File: src/rtl/ehl_gpio_apb_if.sv
// APB3 bus bundle between a bus master and the GPIO register front-end.
interface ehl_gpio_apb_if;
    logic        psel;
    logic        penable;
    logic        pwrite;
    logic [7:0]  paddr;
    logic [31:0] pwdata;
    logic [31:0] prdata;
    logic        pready;
    logic        pslverr;

    modport master (
        output psel, penable, pwrite, paddr, pwdata,
        input  prdata, pready, pslverr
    );

    modport slave (
        input  psel, penable, pwrite, paddr, pwdata,
        output prdata, pready, pslverr
    );
endinterface

File: src/rtl/ehl_gpio_apb.sv
// APB3 slave front-end for the GPIO core: turns each APB transfer into a single
// one-cycle register strobe, then returns read data and completion to the bus.
module ehl_gpio_apb #(
    parameter int WIDTH      = 32,
    parameter int RD_LATENCY = 0
) (
    input  logic             clk,
    input  logic             reset_n,
    ehl_gpio_apb_if.slave    apb,
    output logic [10:0]      write_stb,
    output logic [10:0]      read_stb,
    output logic [10:0]      set_stb,
    output logic [10:0]      clr_stb,
    output logic [10:0]      inv_stb,
    output logic [WIDTH-1:0] data_in,
    input  logic [WIDTH-1:0] data_out
);
    localparam logic [1:0] IDLE  = 2'd0;
    localparam logic [1:0] ISSUE = 2'd1;
    localparam logic [1:0] WAIT  = 2'd2;
    localparam logic [1:0] DONE  = 2'd3;

    logic [1:0]  state;
    logic        is_read;
    logic        is_err;
    logic [3:0]  idx;
    logic [1:0]  op;
    logic [10:0] onehot;
    logic        dec_err;
    logic [10:0] nxt_wr, nxt_rd, nxt_set, nxt_clr, nxt_inv;
    logic        unused_bits;

    assign unused_bits = ^{apb.paddr[1:0], apb.pwdata};

    function automatic logic [31:0] zext(input logic [WIDTH-1:0] v);
        zext = '0;
        zext[WIDTH-1:0] = v;
    endfunction

    // GIFR is write-1-to-clear, so its direct alias lands on the clear strobe.
    always_comb begin
        idx     = apb.paddr[5:2];
        op      = apb.paddr[7:6];
        onehot  = 11'd1 << idx;
        dec_err = (idx > 4'd10) ||
                  (apb.pwrite && ((idx == 4'd8) || ((idx == 4'd7) && op[0])));
        nxt_wr  = '0;
        nxt_rd  = '0;
        nxt_set = '0;
        nxt_clr = '0;
        nxt_inv = '0;
        if (!dec_err) begin
            if (!apb.pwrite) begin
                nxt_rd = onehot;
            end else begin
                case (op)
                    2'b00: begin
                        if (idx == 4'd7) nxt_clr = onehot;
                        else             nxt_wr  = onehot;
                    end
                    2'b01:   nxt_set = onehot;
                    2'b10:   nxt_clr = onehot;
                    default: nxt_inv = onehot;
                endcase
            end
        end
    end

    always_ff @(posedge clk or negedge reset_n) begin
        if (!reset_n) begin
            state       <= IDLE;
            is_read     <= 1'b0;
            is_err      <= 1'b0;
            write_stb   <= '0;
            read_stb    <= '0;
            set_stb     <= '0;
            clr_stb     <= '0;
            inv_stb     <= '0;
            data_in     <= '0;
            apb.prdata  <= '0;
            apb.pready  <= 1'b0;
            apb.pslverr <= 1'b0;
        end else begin
            write_stb   <= '0;
            read_stb    <= '0;
            set_stb     <= '0;
            clr_stb     <= '0;
            inv_stb     <= '0;
            apb.pready  <= 1'b0;
            apb.pslverr <= 1'b0;
            case (state)
                IDLE: begin
                    if (apb.psel && !apb.penable) begin
                        write_stb <= nxt_wr;
                        read_stb  <= nxt_rd;
                        set_stb   <= nxt_set;
                        clr_stb   <= nxt_clr;
                        inv_stb   <= nxt_inv;
                        data_in   <= apb.pwdata[WIDTH-1:0];
                        is_read   <= !apb.pwrite;
                        is_err    <= dec_err;
                        state     <= ISSUE;
                    end
                end
                ISSUE: begin
                    // A master dropping psel mid-transfer abandons it silently.
                    if (!apb.psel) begin
                        state <= IDLE;
                    end else if (is_err || !is_read) begin
                        apb.pready  <= 1'b1;
                        apb.pslverr <= is_err;
                        if (is_err) apb.prdata <= '0;
                        state <= DONE;
                    end else if (RD_LATENCY == 0) begin
                        apb.prdata <= zext(data_out);
                        apb.pready <= 1'b1;
                        state      <= DONE;
                    end else begin
                        state <= WAIT;
                    end
                end
                WAIT: begin
                    if (!apb.psel) begin
                        state <= IDLE;
                    end else begin
                        apb.prdata <= zext(data_out);
                        apb.pready <= 1'b1;
                        state      <= DONE;
                    end
                end
                default: state <= IDLE;
            endcase
        end
    end
endmodule

File: src/flat_wrapper.sv
// flat-port wrapper written by rule: the top's interface ports become plain ports
module ehl_gpio_apb_flat 
#(
    parameter int WIDTH      = 32,
    parameter int RD_LATENCY = 0
)
  (clk, reset_n, write_stb, read_stb, set_stb, clr_stb, inv_stb, data_in, data_out, apb_psel, apb_penable, apb_pwrite, apb_paddr, apb_pwdata, apb_prdata, apb_pready, apb_pslverr);
  ehl_gpio_apb_if apb_i ();
  input  logic clk;
  input  logic reset_n;
  output logic [10:0] write_stb;
  output logic [10:0] read_stb;
  output logic [10:0] set_stb;
  output logic [10:0] clr_stb;
  output logic [10:0] inv_stb;
  output logic [WIDTH-1:0] data_in;
  input  logic [WIDTH-1:0] data_out;
  input wire logic [$bits(apb_i.psel)-1:0] apb_psel;
  input wire logic [$bits(apb_i.penable)-1:0] apb_penable;
  input wire logic [$bits(apb_i.pwrite)-1:0] apb_pwrite;
  input wire logic [$bits(apb_i.paddr)-1:0] apb_paddr;
  input wire logic [$bits(apb_i.pwdata)-1:0] apb_pwdata;
  output wire logic [$bits(apb_i.prdata)-1:0] apb_prdata;
  output wire logic [$bits(apb_i.pready)-1:0] apb_pready;
  output wire logic [$bits(apb_i.pslverr)-1:0] apb_pslverr;
  assign apb_i.psel = apb_psel;
  assign apb_i.penable = apb_penable;
  assign apb_i.pwrite = apb_pwrite;
  assign apb_i.paddr = apb_paddr;
  assign apb_i.pwdata = apb_pwdata;
  assign apb_prdata = apb_i.prdata;
  assign apb_pready = apb_i.pready;
  assign apb_pslverr = apb_i.pslverr;
  ehl_gpio_apb #(.WIDTH(WIDTH), .RD_LATENCY(RD_LATENCY)) u_core (.clk(clk), .reset_n(reset_n), .apb(apb_i), .write_stb(write_stb), .read_stb(read_stb), .set_stb(set_stb), .clr_stb(clr_stb), .inv_stb(inv_stb), .data_in(data_in), .data_out(data_out));
endmodule
File: config.mk
export PLATFORM = ihp-sg13g2
export DESIGN_NAME = ehl_gpio_apb_flat
export DESIGN_NICKNAME = d
export VERILOG_FILES = /design/src/rtl/ehl_gpio_apb_if.sv /design/src/rtl/ehl_gpio_apb.sv /design/src/flat_wrapper.sv
export SDC_FILE = /design/constraint.sdc
export NUM_CORES = 1
export LEC_CHECK = 0
export BUFFER_PORTS_ARGS = -buffer_cell sg13g2_buf_2
export CAP_MARGIN = 15
export CORE_MARGIN = 17
export CORE_UTILIZATION = 52
export CTS_CLUSTER_SIZE = 6
export DETAILED_ROUTE_END_ITERATION = 7
export GPL_TIMING_DRIVEN = 1
export PLACE_DENSITY = 0.89
export SLEW_MARGIN = 20
export SYNTH_ARGS = -nofsm -noshare
export SYNTH_HDL_FRONTEND = slang
export SYNTH_SLANG_ARGS = --single-unit
File: constraint.sdc
create_clock -name clk -period 2.1 [get_ports clk]
set_input_delay 0.315 -clock clk [delete_from_list [all_inputs] [get_ports clk]]
set_output_delay 0.315 -clock clk [all_outputs]
set_load 0.05 [all_outputs]
**Word-level counts from Yosys, hierarchy flattened**

Index checks and enable logic that the tools add are counted.

- Register bits: 125
- Bits of input ports: 77
- Output and inout port bits: 121
- Logic and storage cells: 79

- $lt $le $gt $ge: 1
- Equal/unequal tests: 10
- Shifts and indexed selects: 1
- Multiplexer cells: 39
- Reduce and logical (&&, ||, !) cells: 16

Operators by type and width:

| kind | count |
|---|---|
| $mux 11 | 25 |
| $mux 32 | 4 |
| $pmux 32 s2 | 1 |
| $pmux 11 s2 | 1 |
| $shl 1x4->11 const A | 1 |
| $mux 1 | 5 |
| $eq 2x1->1 const B | 2 |
| $eq 2x2->1 const B | 2 |
| $eq 4x3->1 const B | 1 |
| $eq 4x4->1 const B | 1 |
| $gt 4x4->1 const B | 1 |
| $logic_not 2->1 | 2 |
| $mux 2 | 2 |
| $ne 2x2->1 const B | 2 |
| $pmux 2 s2 | 1 |
| $reduce_and 4->1 | 1 |
| $logic_and 1x1->1 | 3 |
| $logic_not 1->1 | 3 |
| $logic_or 1x1->1 | 3 |
| $ne 3x2->1 const B | 1 |
| $reduce_or 3->1 | 1 |
| $ne 2x1->1 const B | 1 |
| $reduce_and 2->1 | 1 |
| $reduce_bool 2->1 | 1 |
| $reduce_or 2->1 | 1 |

**Longest topological paths before layout**

Gate-level depths: netlist of run 1.

- Word-level depth: 8
- Mapped depth: 6
- Mapped depth without buffers: 4

**Worst setup path before layout of run 1**

OpenSTA, ideal clock, no wires.

- Kind: input -> register
- Start point: input port apb_psel
- End point: register u_core.write_stb[10]
- Data arrival time: 0.832 ns
- Slack: 1.143 ns
- Stages: 5
- Buffers on the path: 1
- Cells stage by stage: nand2b_2 > or3_1 > or4_1 > buf_4 > nor2_1

- Cells in the longest elaborated chain, start to end: 3

Ends and longest elaborated chain:

| what | RTL line | RTL |
|---|---|---|
| from (decl) | flat_wrapper.sv:18 | `input wire logic [$bits(apb_i.psel)-1:0] apb_psel;` |
| $logic_and 1x1->1 | ehl_gpio_apb.sv:93 | `if (apb.psel && !apb.penable) begin` |
| $mux 11 | ehl_gpio_apb.sv:93 |  |
| $mux 11 | ehl_gpio_apb.sv:91 | `case (state)` |
| to (signal assigned) | ehl_gpio_apb.sv:94 | `write_stb <= nxt_wr;` |
| to (decl) | ehl_gpio_apb.sv:10 | `output logic [10:0] write_stb,` |

Every way passes these cells.
A chain may end at the register's enable or synchronous reset.

**Final worst setup path of run 1**

- Start point: register u_core.state[1]
- End point: register u_core.data_in[16]

- Cells in the longest elaborated chain, start to end: 2

Ends and longest elaborated chain:

| what | RTL line | RTL |
|---|---|---|
| from (decl) | ehl_gpio_apb.sv:23 | `logic [1:0] state;` |
| from (signal assigned) | ehl_gpio_apb.sv:71 | `state <= IDLE;` |
| from (signal assigned) | ehl_gpio_apb.sv:102 | `state <= ISSUE;` |
| from (signal assigned) | ehl_gpio_apb.sv:108 | `state <= IDLE;` |
| $logic_not 2->1 | ehl_gpio_apb.sv:91 |  |
| $reduce_and 2->1 (no source line) | - |  |
| to (signal assigned) | ehl_gpio_apb.sv:99 | `data_in <= apb.pwdata[WIDTH-1:0];` |
| to (decl) | ehl_gpio_apb.sv:15 | `output logic [WIDTH-1:0] data_in,` |

Every way passes these cells.

==> results of run 1 <==
[cell families after synthesis]
| logic type | share of synthesized area |
|---|---|
| AO/OA/AOI/OAI | 0.0104 |
| other | 0.000869 |
| flip-flops | 0.692 |
| buffers and inverters | 0.0419 |
| AND/OR/NAND/NOR | 0.115 |
| multiplexers | 0.139 |
[state kept, by name (all words and copies together) (netlist names), 2 cells and up]
register / cells
u_core.state: 2
u_core.set_stb: 9
u_core.inv_stb: 9
u_core.clr_stb: 10
u_core.read_stb: 11
u_core.apb.prdata: 32
u_core.write_stb: 9
u_core.data_in: 32
[synth_stat cells, types with 4 or more instances]
library cell     instances
sg13g2_nand2_1           9
sg13g2_a21oi_1           4
sg13g2_mux2_1           62
sg13g2_nor2_1           50
sg13g2_dfrbpq_1        118
sg13g2_buf_2             4
sg13g2_inv_1             6
sg13g2_buf_1             8
sg13g2_and2_1           32
sg13g2_buf_4             4
sg13g2_buf_8             7
sg13g2_nor2b_1           4
[power by group]
| part | switching [uW] | internal (uW) |
|---|---|---|
| Sequential | 185 | 3780 |
| Clock | 665 | 1140 |
| Combinational | 1320 | 772 |
| Total | 2170 | 5700 |
[layer usage]
| layer | up-vias | share of wire | GRT usage |
|---|---|---|---|
| Metal4 | 0 | 0.017 | 0.000351 |
| Metal5 | - | 0 | 0 |
| Metal2 | 1485 | 0.52 | 0.224 |
| Metal3 | 54 | 0.46 | 0.150 |
| Metal1 | 1725 | - | - |
[area by class of cell]
type	instances	area (um^2)
Fill cell	668	4760
Timing Repair Buffer	228	2000
Multi-Input combinational cell	186	2220
Sequential cell	118	5780
Clock inverter	10	54.4
Inverter	6	32.7
Clock buffer	49	856
Tie cell	7	50.8
[worst paths after layout]
kind                                               start                                to  slack [ns]  depth (start not counted)
max                          u_core.state[1]$_DFFE_PN0P_    u_core.data_in[16]$_DFFE_PN0P_        0.75                          5
min                                         apb_paddr[6]       u_core.clr_stb[7]$_DFF_PN0_        0.05                          2
max reg2reg                  u_core.state[1]$_DFFE_PN0P_    u_core.data_in[16]$_DFFE_PN0P_        0.75                          5
min reg2reg                u_core.data_in[1]$_DFFE_PN0P_     u_core.data_in[1]$_DFFE_PN0P_        0.32                          1
max in group asynchronous                        reset_n       u_core.inv_stb[5]$_DFF_PN0_        1.31                          4
min in group asynchronous                        reset_n  u_core.apb.prdata[9]$_DFFE_PN0P_        0.16                          1
[cell usage in the layout (no fill, tap or decap), types with 2 or more instances in the layout]
cell / n
sg13g2_mux2_1: 62
sg13g2_nand2b_2: 2
sg13g2_nand3_1: 3
sg13g2_nor2_1: 50
sg13g2_tielo: 7
sg13g2_dfrbpq_1: 118
sg13g2_inv_1: 16
sg13g2_o21ai_1: 3
sg13g2_mux2_2: 2
sg13g2_nor2b_1: 4
sg13g2_buf_2: 191
sg13g2_buf_1: 37
sg13g2_nand2_1: 9
sg13g2_nand2b_1: 3
sg13g2_and2_1: 32
sg13g2_buf_4: 33
sg13g2_buf_8: 16
sg13g2_a21oi_1: 4
[metrics by stage]
stage | std cells | setup slack (ns) | area, um^2 | util
after floorplan | 340 | 1.14 | 8400 | -
after global placement | 545 | 0.648 | 10100 | 0.640
after detailed placement | 545 | 0.588 | 10100 | 0.640
after CTS | 604 | 0.724 | 11000 | 0.698
after global routing | 604 | 0.630 | 11000 | 0.698
final | 604 | 0.751 | 11000 | 0.698
==> impl_metrics.env, run 1 <==
export IMPL_critical_path_startpoint_type="flip-flop"
export IMPL_worst_slew_pin_slew_ns=0.411
export IMPL_grt_first_pass_wirelength_um=26200
export IMPL_ys_seq_area_frac=0.692
export IMPL_cts_tree="built"
export IMPL_syn_inst=334
export IMPL_post_route_period_util=0.642
export IMPL_drtAntennaViolNets=0
export IMPL_synth_top_cells_by_area="sg13g2_dfrbpq_1, sg13g2_mux2_1, sg13g2_nor2_1, sg13g2_and2_1, sg13g2_buf_8"
export IMPL_setup_violations_final=0
export IMPL_failed_checks="max-fanout violations"
export IMPL_route_detailed_vias_per_inst=5.40
export IMPL_tap_cell_count=0
export IMPL_dr_wl_metal3_um=8110
export IMPL_grt_antenna_before_repair=0
export IMPL_post_cts_repair_setup_buffers=0
export IMPL_yosys_most_used_dff="sg13g2_dfrbpq_1"
export IMPL_syn_avg_cell_area_um2=25.0
export IMPL_required_ns=2.39
export IMPL_detail_route_iter0_violations=161
export IMPL_setup_tns_final_ns=0
export IMPL_nets=673
export IMPL_detailroute_wirelength_metal4_um=302
export IMPL_critical_path_arrival_ns=1.64
export IMPL_vias=3264
export IMPL_drive_above_1_share=0.407
export IMPL_layout_area_overhead_vs_synth_pct=31.6
export IMPL_cts_max_level=5
export IMPL_post_route_min_period_ns=1.35
export IMPL_drt_metal2_wl_um=9110
export IMPL_grt_overflow_total=0
export IMPL_place_gp_congestion=0.573
export IMPL_hold_worst_slack_ns=0.0469
export IMPL_netlist_area_um2=8350
export IMPL_worst_path_largest_cell_delay_ns=0.26
export IMPL_wirelength_um=17500
export IMPL_post_cts_resized_instances=0
export IMPL_initial_core_utilization=0.530
export IMPL_clock_sink_count=118
export IMPL_grt_start_max_net_pins=17
export IMPL_core_area_um2=15700
export IMPL_floorplan_die_area_um2=25800
export IMPL_synth_cell_types=30
export IMPL_cts_root_buffer="sg13g2_buf_4"
export IMPL_n_antenna_cell=0
export IMPL_relSlewSlack=0.836
export IMPL_number_of_buffers_added_to_fix_hold_violations_after_cts=0
export IMPL_clock_tree_buffer_depth=3
export IMPL_final_max_slew_viol_count=0
export IMPL_io_pins=198
export IMPL_final_hold_viol_count=0
export IMPL_vdd_ir_drop_worst_mv=8.91
export IMPL_clock_latency_at_the_later_pin_of_the_worst_skew_pair_ns=0.43
export IMPL_cpMaxStageDelayCell="sg13g2_buf_1"
export IMPL_cp_end_kind="flip-flop"
export IMPL_total_power_uw=7860
export IMPL_drt_first_pass_iters=4
export IMPL_cap_viol_max_count=0
export IMPL_status="finished with violations"
export IMPL_worstPathMaxFanout=8
export IMPL_die_h_um=161
export IMPL_max_freq_mhz=741
export IMPL_horizontal_extent_of_the_die_um=161
export IMPL_kind_of_path_behind_the_tightest_hold_check="input pin to flip-flop"
export IMPL_dpl_hpwl_um=13700
export IMPL_gr_usage_all_layers=0.0915
export IMPL_synth_ff_latch_count=118
export IMPL_drt_drc_violations_left=0
export IMPL_power_density_cell_area_nw_per_um2=715
export IMPL_core_rowCount=33
export IMPL_post_synth_top_area_fraction=0.692
export IMPL_path_delay_family="buffers and inverters"
export IMPL_cpMostUsedCell="sg13g2_buf_1"
export IMPL_p_leak_uw=0.386
export IMPL_clk_pin_slew_worst_paths_ns=0.04
export IMPL_worst_clock_skew_ns=0.0123
export IMPL_drv_fanout=1
export IMPL_critPathKind="flip-flop to flip-flop"
export IMPL_crit_chain="nand2b_2, nor3_2, buf_1, buf_1, mux2_1"
export IMPL_cts_inserted_buffers=49
export IMPL_post_drt_wl_per_cell_um=29.0
export IMPL_io_buffer_count=188
export IMPL_unrepaired_setup_endpoints_after_global_routing="false"
export IMPL_synthesis_yosys_warnings=1
export IMPL_critPathBufInv=2
export IMPL_first_global_vias=3599
export IMPL_synth_top_area_cell="sg13g2_dfrbpq_1"
(Power assumes the default switching activity.)
==> run 2: changes to the inputs <==
- CORE_UTILIZATION: 52 -> 49
- PLACE_DENSITY: 0.89 -> 0.85
- clock period: 2.1 -> 1.3 ns (I/O delays scaled with it)
==> run 2 against run 1 <==
Net effect: the flow still finishes with violations (max-fanout violations); critical endpoint is now u_core.clr_stb[7]$_DFF_PN0_; register-to-register slack worse by 0.62 ns; via count grew 5.3%; worst hold slack worse by 0.016 ns; core utilization is 0.30 points higher; largest cell class unchanged; critical path type unchanged.
==> impl_metrics.env, run 2 (same netlist as run 1, synthesis figures left out) <==
export IMPL_io_buffer_count=188
export IMPL_cts_tree="built"
export IMPL_first_global_vias=3753
export IMPL_commonest_cells_after_routing_fill_and_taps_aside="sg13g2_buf_2, sg13g2_dfrbpq_1, sg13g2_mux2_1"
export IMPL_grt_first_pass_wirelength_um=28100
export IMPL_core_rowCount=34
export IMPL_worst_clock_skew_ns=0.00967
export IMPL_finalCoreUtilization=0.701
export IMPL_clock_tree_buffer_depth=3
export IMPL_grt_overflow_total=0
export IMPL_power_density_cell_area_nw_per_um2=1090
export IMPL_hold_path_endpoint="u_core.apb.prdata[22]$_DFFE_PN0P_"
export IMPL_worstPathMaxFanout=5
export IMPL_p_switching_uw=3550
export IMPL_place_gp_congestion=0.571
export IMPL_clock_sink_count=118
export IMPL_n_antenna_cell=0
export IMPL_power_switching_share=0.277
export IMPL_post_drt_wl_per_cell_um=29.2
export IMPL_dpl_hpwl_um=13800
export IMPL_worst_slew_pin_slew_ns=0.394
export IMPL_horizontal_extent_of_the_die_um=165
export IMPL_max_freq_mhz=855
export IMPL_number_of_buffers_added_to_fix_hold_violations_after_cts=40
export IMPL_top_regs="u_core.apb.prdata (32), u_core.data_in (32), u_core.read_stb (11)"
export IMPL_cts_inserted_buffers=49
export IMPL_post_cts_repair_setup_buffers=0
export IMPL_power_sequential_fraction=0.499
export IMPL_status="finished with violations"
export IMPL_worst_path_largest_cell_delay_ns=0.40
export IMPL_power_internal_uw=9280
export IMPL_io_pins=198
export IMPL_die_h_um=165
export IMPL_setup_reg_to_reg_worst_slack_ns=0.13
export IMPL_route_detailed_vias_per_inst=5.29
export IMPL_critical_path_startpoint_type="flip-flop"
export IMPL_routed_top_layer="Metal4"
export IMPL_unrepaired_setup_endpoints_after_global_routing="false"
export IMPL_clock_power_share=0.229
export IMPL_required_ns=1.60
export IMPL_min_path_cells=3
export IMPL_kind_of_path_behind_the_tightest_hold_check="input pin to flip-flop"
export IMPL_gr_usage_all_layers=0.0941
export IMPL_tap_cell_count=0
export IMPL_drt_drc_violations_left=0
export IMPL_final_hold_viol_count=0
export IMPL_dpl_cell_area_um2=10100
export IMPL_cts_max_level=5
export IMPL_vdd_ir_drop_worst_mv=6.94
export IMPL_clock_latency_at_the_later_pin_of_the_worst_skew_pair_ns=0.42
export IMPL_critPathKind="flip-flop to flip-flop"
export IMPL_critical_path_arrival_ns=1.47
export IMPL_dr_wl_metal3_um=8170
export IMPL_crit_chain="nand2b_2, or3_1, nor4_1, dlygate4sd3_1"
export IMPL_floorplan_die_area_um2=27100
export IMPL_drive_above_1_share=0.391
export IMPL_setup_tns_final_ns=0
export IMPL_post_layout_nonfiller_instances=649
export IMPL_drtAntennaViolNets=0
export IMPL_placedCellCount=549
export IMPL_detailroute_wirelength_metal4_um=207
export IMPL_r2r_end="u_core.clr_stb[7]$_DFF_PN0_"
export IMPL_cap_viol_max_count=0
export IMPL_vias=3436
export IMPL_layout_cells_most_common="sg13g2_buf_2"
export IMPL_p_leak_uw=0.417
export IMPL_worstHoldStart="data_out[22]"
export IMPL_detail_route_iter0_violations=218
export IMPL_failed_checks="max-fanout violations"
export IMPL_cpMaxStageDelayCell="sg13g2_dlygate4sd3_1"
export IMPL_rr_startpoint="u_core.state[1]$_DFFE_PN0P_"
export IMPL_final_max_slew_viol_count=0
export IMPL_share_of_total_power_in_combinational_logic=0.272
export IMPL_grt_start_max_net_pins=17
export IMPL_cp_end_kind="flip-flop"
export IMPL_drt_first_pass_iters=5
export IMPL_wirelength_um=19000
export IMPL_layout_area_overhead_vs_synth_pct=40.3
export IMPL_clk_pin_slew_worst_paths_ns=0.04
export IMPL_cts_root_buffer="sg13g2_buf_4"
export IMPL_post_route_min_period_ns=1.17
export IMPL_nets=718
export IMPL_relSlewSlack=0.843
export IMPL_post_route_period_util=0.900
export IMPL_finish_instance_area_um2=11700
export IMPL_grt_antenna_before_repair=0
export IMPL_post_cts_resized_instances=0
export IMPL_drt_metal2_wl_um=10600
export IMPL_core_area_um2=16700
export IMPL_worst_reg2reg_path_depth=4
export IMPL_initial_core_utilization=0.500
export IMPL_drv_fanout=1
export IMPL_setup_violations_final=0
==> run 2: cell types whose count changed in the layout (fill, tap and decap cells not counted), sizes merged <==
cell and change:
dlygate4sd3 +41, buf +4
==> run 2: worst max-delay path by stage <==
stage                                      startpoint                                 to  slack [ns]  cells after the start
after floorplan           u_core.state[0]$_DFFE_PN0P_   u_core.apb.prdata[0]$_DFFE_PN0P_        0.40                      5
after global placement                       apb_psel     u_core.data_in[21]$_DFFE_PN0P_        0.16                      6
after detailed placement                     apb_psel     u_core.data_in[22]$_DFFE_PN0P_        0.11                      6
after CTS                 u_core.state[1]$_DFFE_PN0P_        u_core.clr_stb[7]$_DFF_PN0_        0.12                      4
after global routing       u_core.is_read$_DFFE_PN0P_  u_core.apb.prdata[11]$_DFFE_PN0P_        0.06                      5
final                     u_core.state[1]$_DFFE_PN0P_        u_core.clr_stb[7]$_DFF_PN0_        0.13                      4
==> run 2: final cells by class <==
type / instances / area, um^2
clock inverters: 10 / 54.4
repair buffers: 273 / 2730
fillers: 703 / 5000
inverters: 6 / 32.7
flip-flops and latches: 118 / 5780
clock buffers: 49 / 856
tie cells: 7 / 50.8
multi-input cells: 186 / 2220
==> run 2: routing by layer <==
layer   global-route usage  vias to the layer above
Metal5                   0                        -
Metal4                   0                        0
Metal3               0.145                       47
Metal1                   -                     1812
Metal2               0.243                     1577
==> run 2: power by group through the flow <==
| stage | registers (uW) | clock network [uW] | logic, uW |
|---|---|---|---|
| floorplan | 7730 | 0 | 1190 |
| global placement | 6420 | 0 | 3360 |
| detailed placement | 6450 | 0 | 3410 |
| CTS | 6410 | 2980 | 3490 |
| global route | 6480 | 3190 | 3660 |
| finish | 6410 | 2940 | 3490 |
==> run 2: through the flow <==
stage	hold WS (ns)	power, uW	setup slack [ns]
after floorplan	0.256	8920	0.400
after global placement	0.308	9780	0.158
after detailed placement	0.309	9860	0.110
after CTS	0.0143	12900	0.125
after global routing	0.00247	13300	0.0599
final	0.0308	12800	0.130
==> run 2: critical path, delay by kind of cell, from the launching register on <==
family,cells,cell delay [ns]
DFF,1,0.19
and+or+nand+nor,3,0.46
buffers and inverters,1,0.40
==> run 3: changes to the inputs <==
- CTS_BUF_LIST: unset -> sg13g2_buf_16
==> run 3 against run 2 <==
Net effect: the flow still finishes with violations (max-fanout violations); final cell count decreased by 6.3%; fmax decreased by 0.17%; sequential cell count unchanged; critical path type unchanged.
==> impl_metrics.env, run 3 (same netlist as run 1, synthesis figures left out) <==
export IMPL_cpMaxStageDelayCell="sg13g2_buf_1"
export IMPL_final_hold_viol_count=0
export IMPL_vdd_ir_drop_worst_mv=8.17
export IMPL_clock_tree_buffer_depth=3
export IMPL_wirelength_um=18900
export IMPL_layout_area_overhead_vs_synth_pct=48.6
export IMPL_drive_above_1_share=0.418
export IMPL_drtAntennaViolNets=0
export IMPL_cts_root_buffer="sg13g2_buf_16"
export IMPL_seqCellArea_um2=5780
export IMPL_clock_latency_at_the_later_pin_of_the_worst_skew_pair_ns=0.28
export IMPL_cts_inserted_buffers=49
export IMPL_core_area_um2=16700
export IMPL_io_buffer_count=188
export IMPL_total_stage_count_of_the_critical_path=5
export IMPL_worst_path_largest_cell_delay_ns=0.25
export IMPL_relSlewSlack=0.824
export IMPL_number_of_buffers_added_to_fix_hold_violations_after_cts=0
export IMPL_critPathKind="flip-flop to flip-flop"
export IMPL_critPathBufInv=1
export IMPL_worst_slew_pin_slew_ns=0.441
export IMPL_layout_cells_most_common="sg13g2_buf_2"
export IMPL_setup_tns_final_ns=0
export IMPL_num_fill_cells=624
export IMPL_post_route_min_period_ns=1.17
export IMPL_cts_max_level=5
export IMPL_io_pins=198
export IMPL_total_power_uw=17000
export IMPL_floorplan_die_area_um2=27100
export IMPL_setup_violations_final=0
export IMPL_worstHoldStart="apb_paddr[6]"
export IMPL_p_leak_uw=0.407
export IMPL_power_density_cell_area_nw_per_um2=1370
export IMPL_cap_viol_max_count=0
export IMPL_setup_reg_to_reg_worst_slack_ns=0.13
export IMPL_multi_input_comb_area_um2=2220
export IMPL_drt_drc_violations_left=0
export IMPL_placedCellCount=549
export IMPL_grt_antenna_before_repair=0
export IMPL_place_gp_congestion=0.571
export IMPL_post_route_period_util=0.902
export IMPL_required_ns=1.46
export IMPL_post_cts_repair_setup_buffers=0
export IMPL_drt_first_pass_iters=4
export IMPL_vias=3357
export IMPL_final_max_slew_viol_count=0
export IMPL_worst_reg2reg_path_depth=5
export IMPL_startpoint="u_core.state[0]$_DFFE_PN0P_"
export IMPL_tap_cell_count=0
export IMPL_grt_overflow_total=0
export IMPL_route_detailed_vias_per_inst=5.52
export IMPL_dpl_hpwl_um=13800
export IMPL_grt_first_pass_wirelength_um=28100
export IMPL_post_drt_wl_per_cell_um=31.1
export IMPL_unrepaired_setup_endpoints_after_global_routing="false"
export IMPL_commonest_cells_after_routing_fill_and_taps_aside="sg13g2_buf_2, sg13g2_dfrbpq_1, sg13g2_mux2_1"
export IMPL_top_regs="u_core.apb.prdata (32), u_core.data_in (32), u_core.read_stb (11)"
export IMPL_kind_of_path_behind_the_tightest_hold_check="input pin to flip-flop"
export IMPL_rr_startpoint="u_core.state[0]$_DFFE_PN0P_"
export IMPL_horizontal_extent_of_the_die_um=165
export IMPL_gr_usage_all_layers=0.0942
export IMPL_critical_path_startpoint_type="flip-flop"
export IMPL_nets=677
export IMPL_core_rowCount=34
export IMPL_n_antenna_cell=0
export IMPL_failed_checks="max-fanout violations"
export IMPL_grt_start_max_net_pins=17
export IMPL_cp_end_kind="flip-flop"
export IMPL_min_path_cells=2
export IMPL_r2r_end="u_core.apb.prdata[11]$_DFFE_PN0P_"
export IMPL_detail_route_iter0_violations=204
export IMPL_clock_sink_count=118
export IMPL_die_h_um=165
export IMPL_first_global_vias=3635
export IMPL_post_layout_nonfiller_instances=608
export IMPL_cts_tree="built"
export IMPL_worst_clock_skew_ns=0.0104
export IMPL_max_freq_mhz=853
export IMPL_critical_path_arrival_ns=1.33
export IMPL_hold_path_endpoint="u_core.clr_stb[7]$_DFF_PN0_"
export IMPL_post_cts_resized_instances=0
export IMPL_drv_fanout=1
export IMPL_initial_core_utilization=0.500
export IMPL_status="finished with violations"
export IMPL_clk_pin_slew_worst_paths_ns=0.02
export IMPL_crit_chain="nand2b_1, o21ai_1, buf_1, and2_1, mux2_1"
export IMPL_worstPathMaxFanout=8
export IMPL_path_delay_family="simple AND/OR/NAND/NOR gates"
## run 3: layer usage
layer	vias to the layer above	GRT usage	wire length [um]
Metal1	1735	-	-
Metal3	57	0.146	8320
Metal2	1565	0.242	10300
Metal5	-	0	0
Metal4	0	0	234
## run 3: cell type report
| cell class | count | area share |
|---|---|---|
| multi-input combinational | 186 | 0.178 |
| timing repair buffer | 232 | 0.166 |
| clock buffer | 49 | 0.179 |
| inverter | 6 | 0.00263 |
| sequential | 118 | 0.466 |
| clock inverter | 10 | 0.00438 |
| tie | 7 | 0.00409 |
## run 3: power breakdown
group | switching (uW) | internal [uW]
registers | 297 | 6130
clock network | 1730 | 5470
logic | 2150 | 1260
total | 4180 | 12900
## run 3: stage by stage
stage	utilization	hold slack, ns	area [um^2]	setup slack (ns)
2_1_floorplan	-	0.256	8400	0.400
3_3_place_gp	0.606	0.308	10100	0.158
3_5_place_dp	0.606	0.309	10100	0.110
4_1_cts	0.743	0.0641	12400	0.134
5_1_grt	0.743	0.0650	12400	0.00832
6_report	0.743	0.0718	12400	0.128
## run 3: worst max-delay path by stage
stage and endpoint:
2_1_floorplan u_core.apb.prdata[0]$_DFFE_PN0P_, 3_5_place_dp u_core.data_in[22]$_DFFE_PN0P_, 5_1_grt u_core.apb.prdata[27]$_DFFE_PN0P_, 3_3_place_gp u_core.data_in[21]$_DFFE_PN0P_, 6_report u_core.apb.prdata[11]$_DFFE_PN0P_, 4_1_cts u_core.data_in[22]$_DFFE_PN0P_
## run 3: worst reg2reg max path: stages (launching register included)
cell and delay (ns):
sg13g2_dfrbpq_1 0.21, sg13g2_nand2b_1 0.15, sg13g2_o21ai_1 0.22, sg13g2_buf_1 0.25, sg13g2_and2_1 0.13, sg13g2_mux2_1 0.10
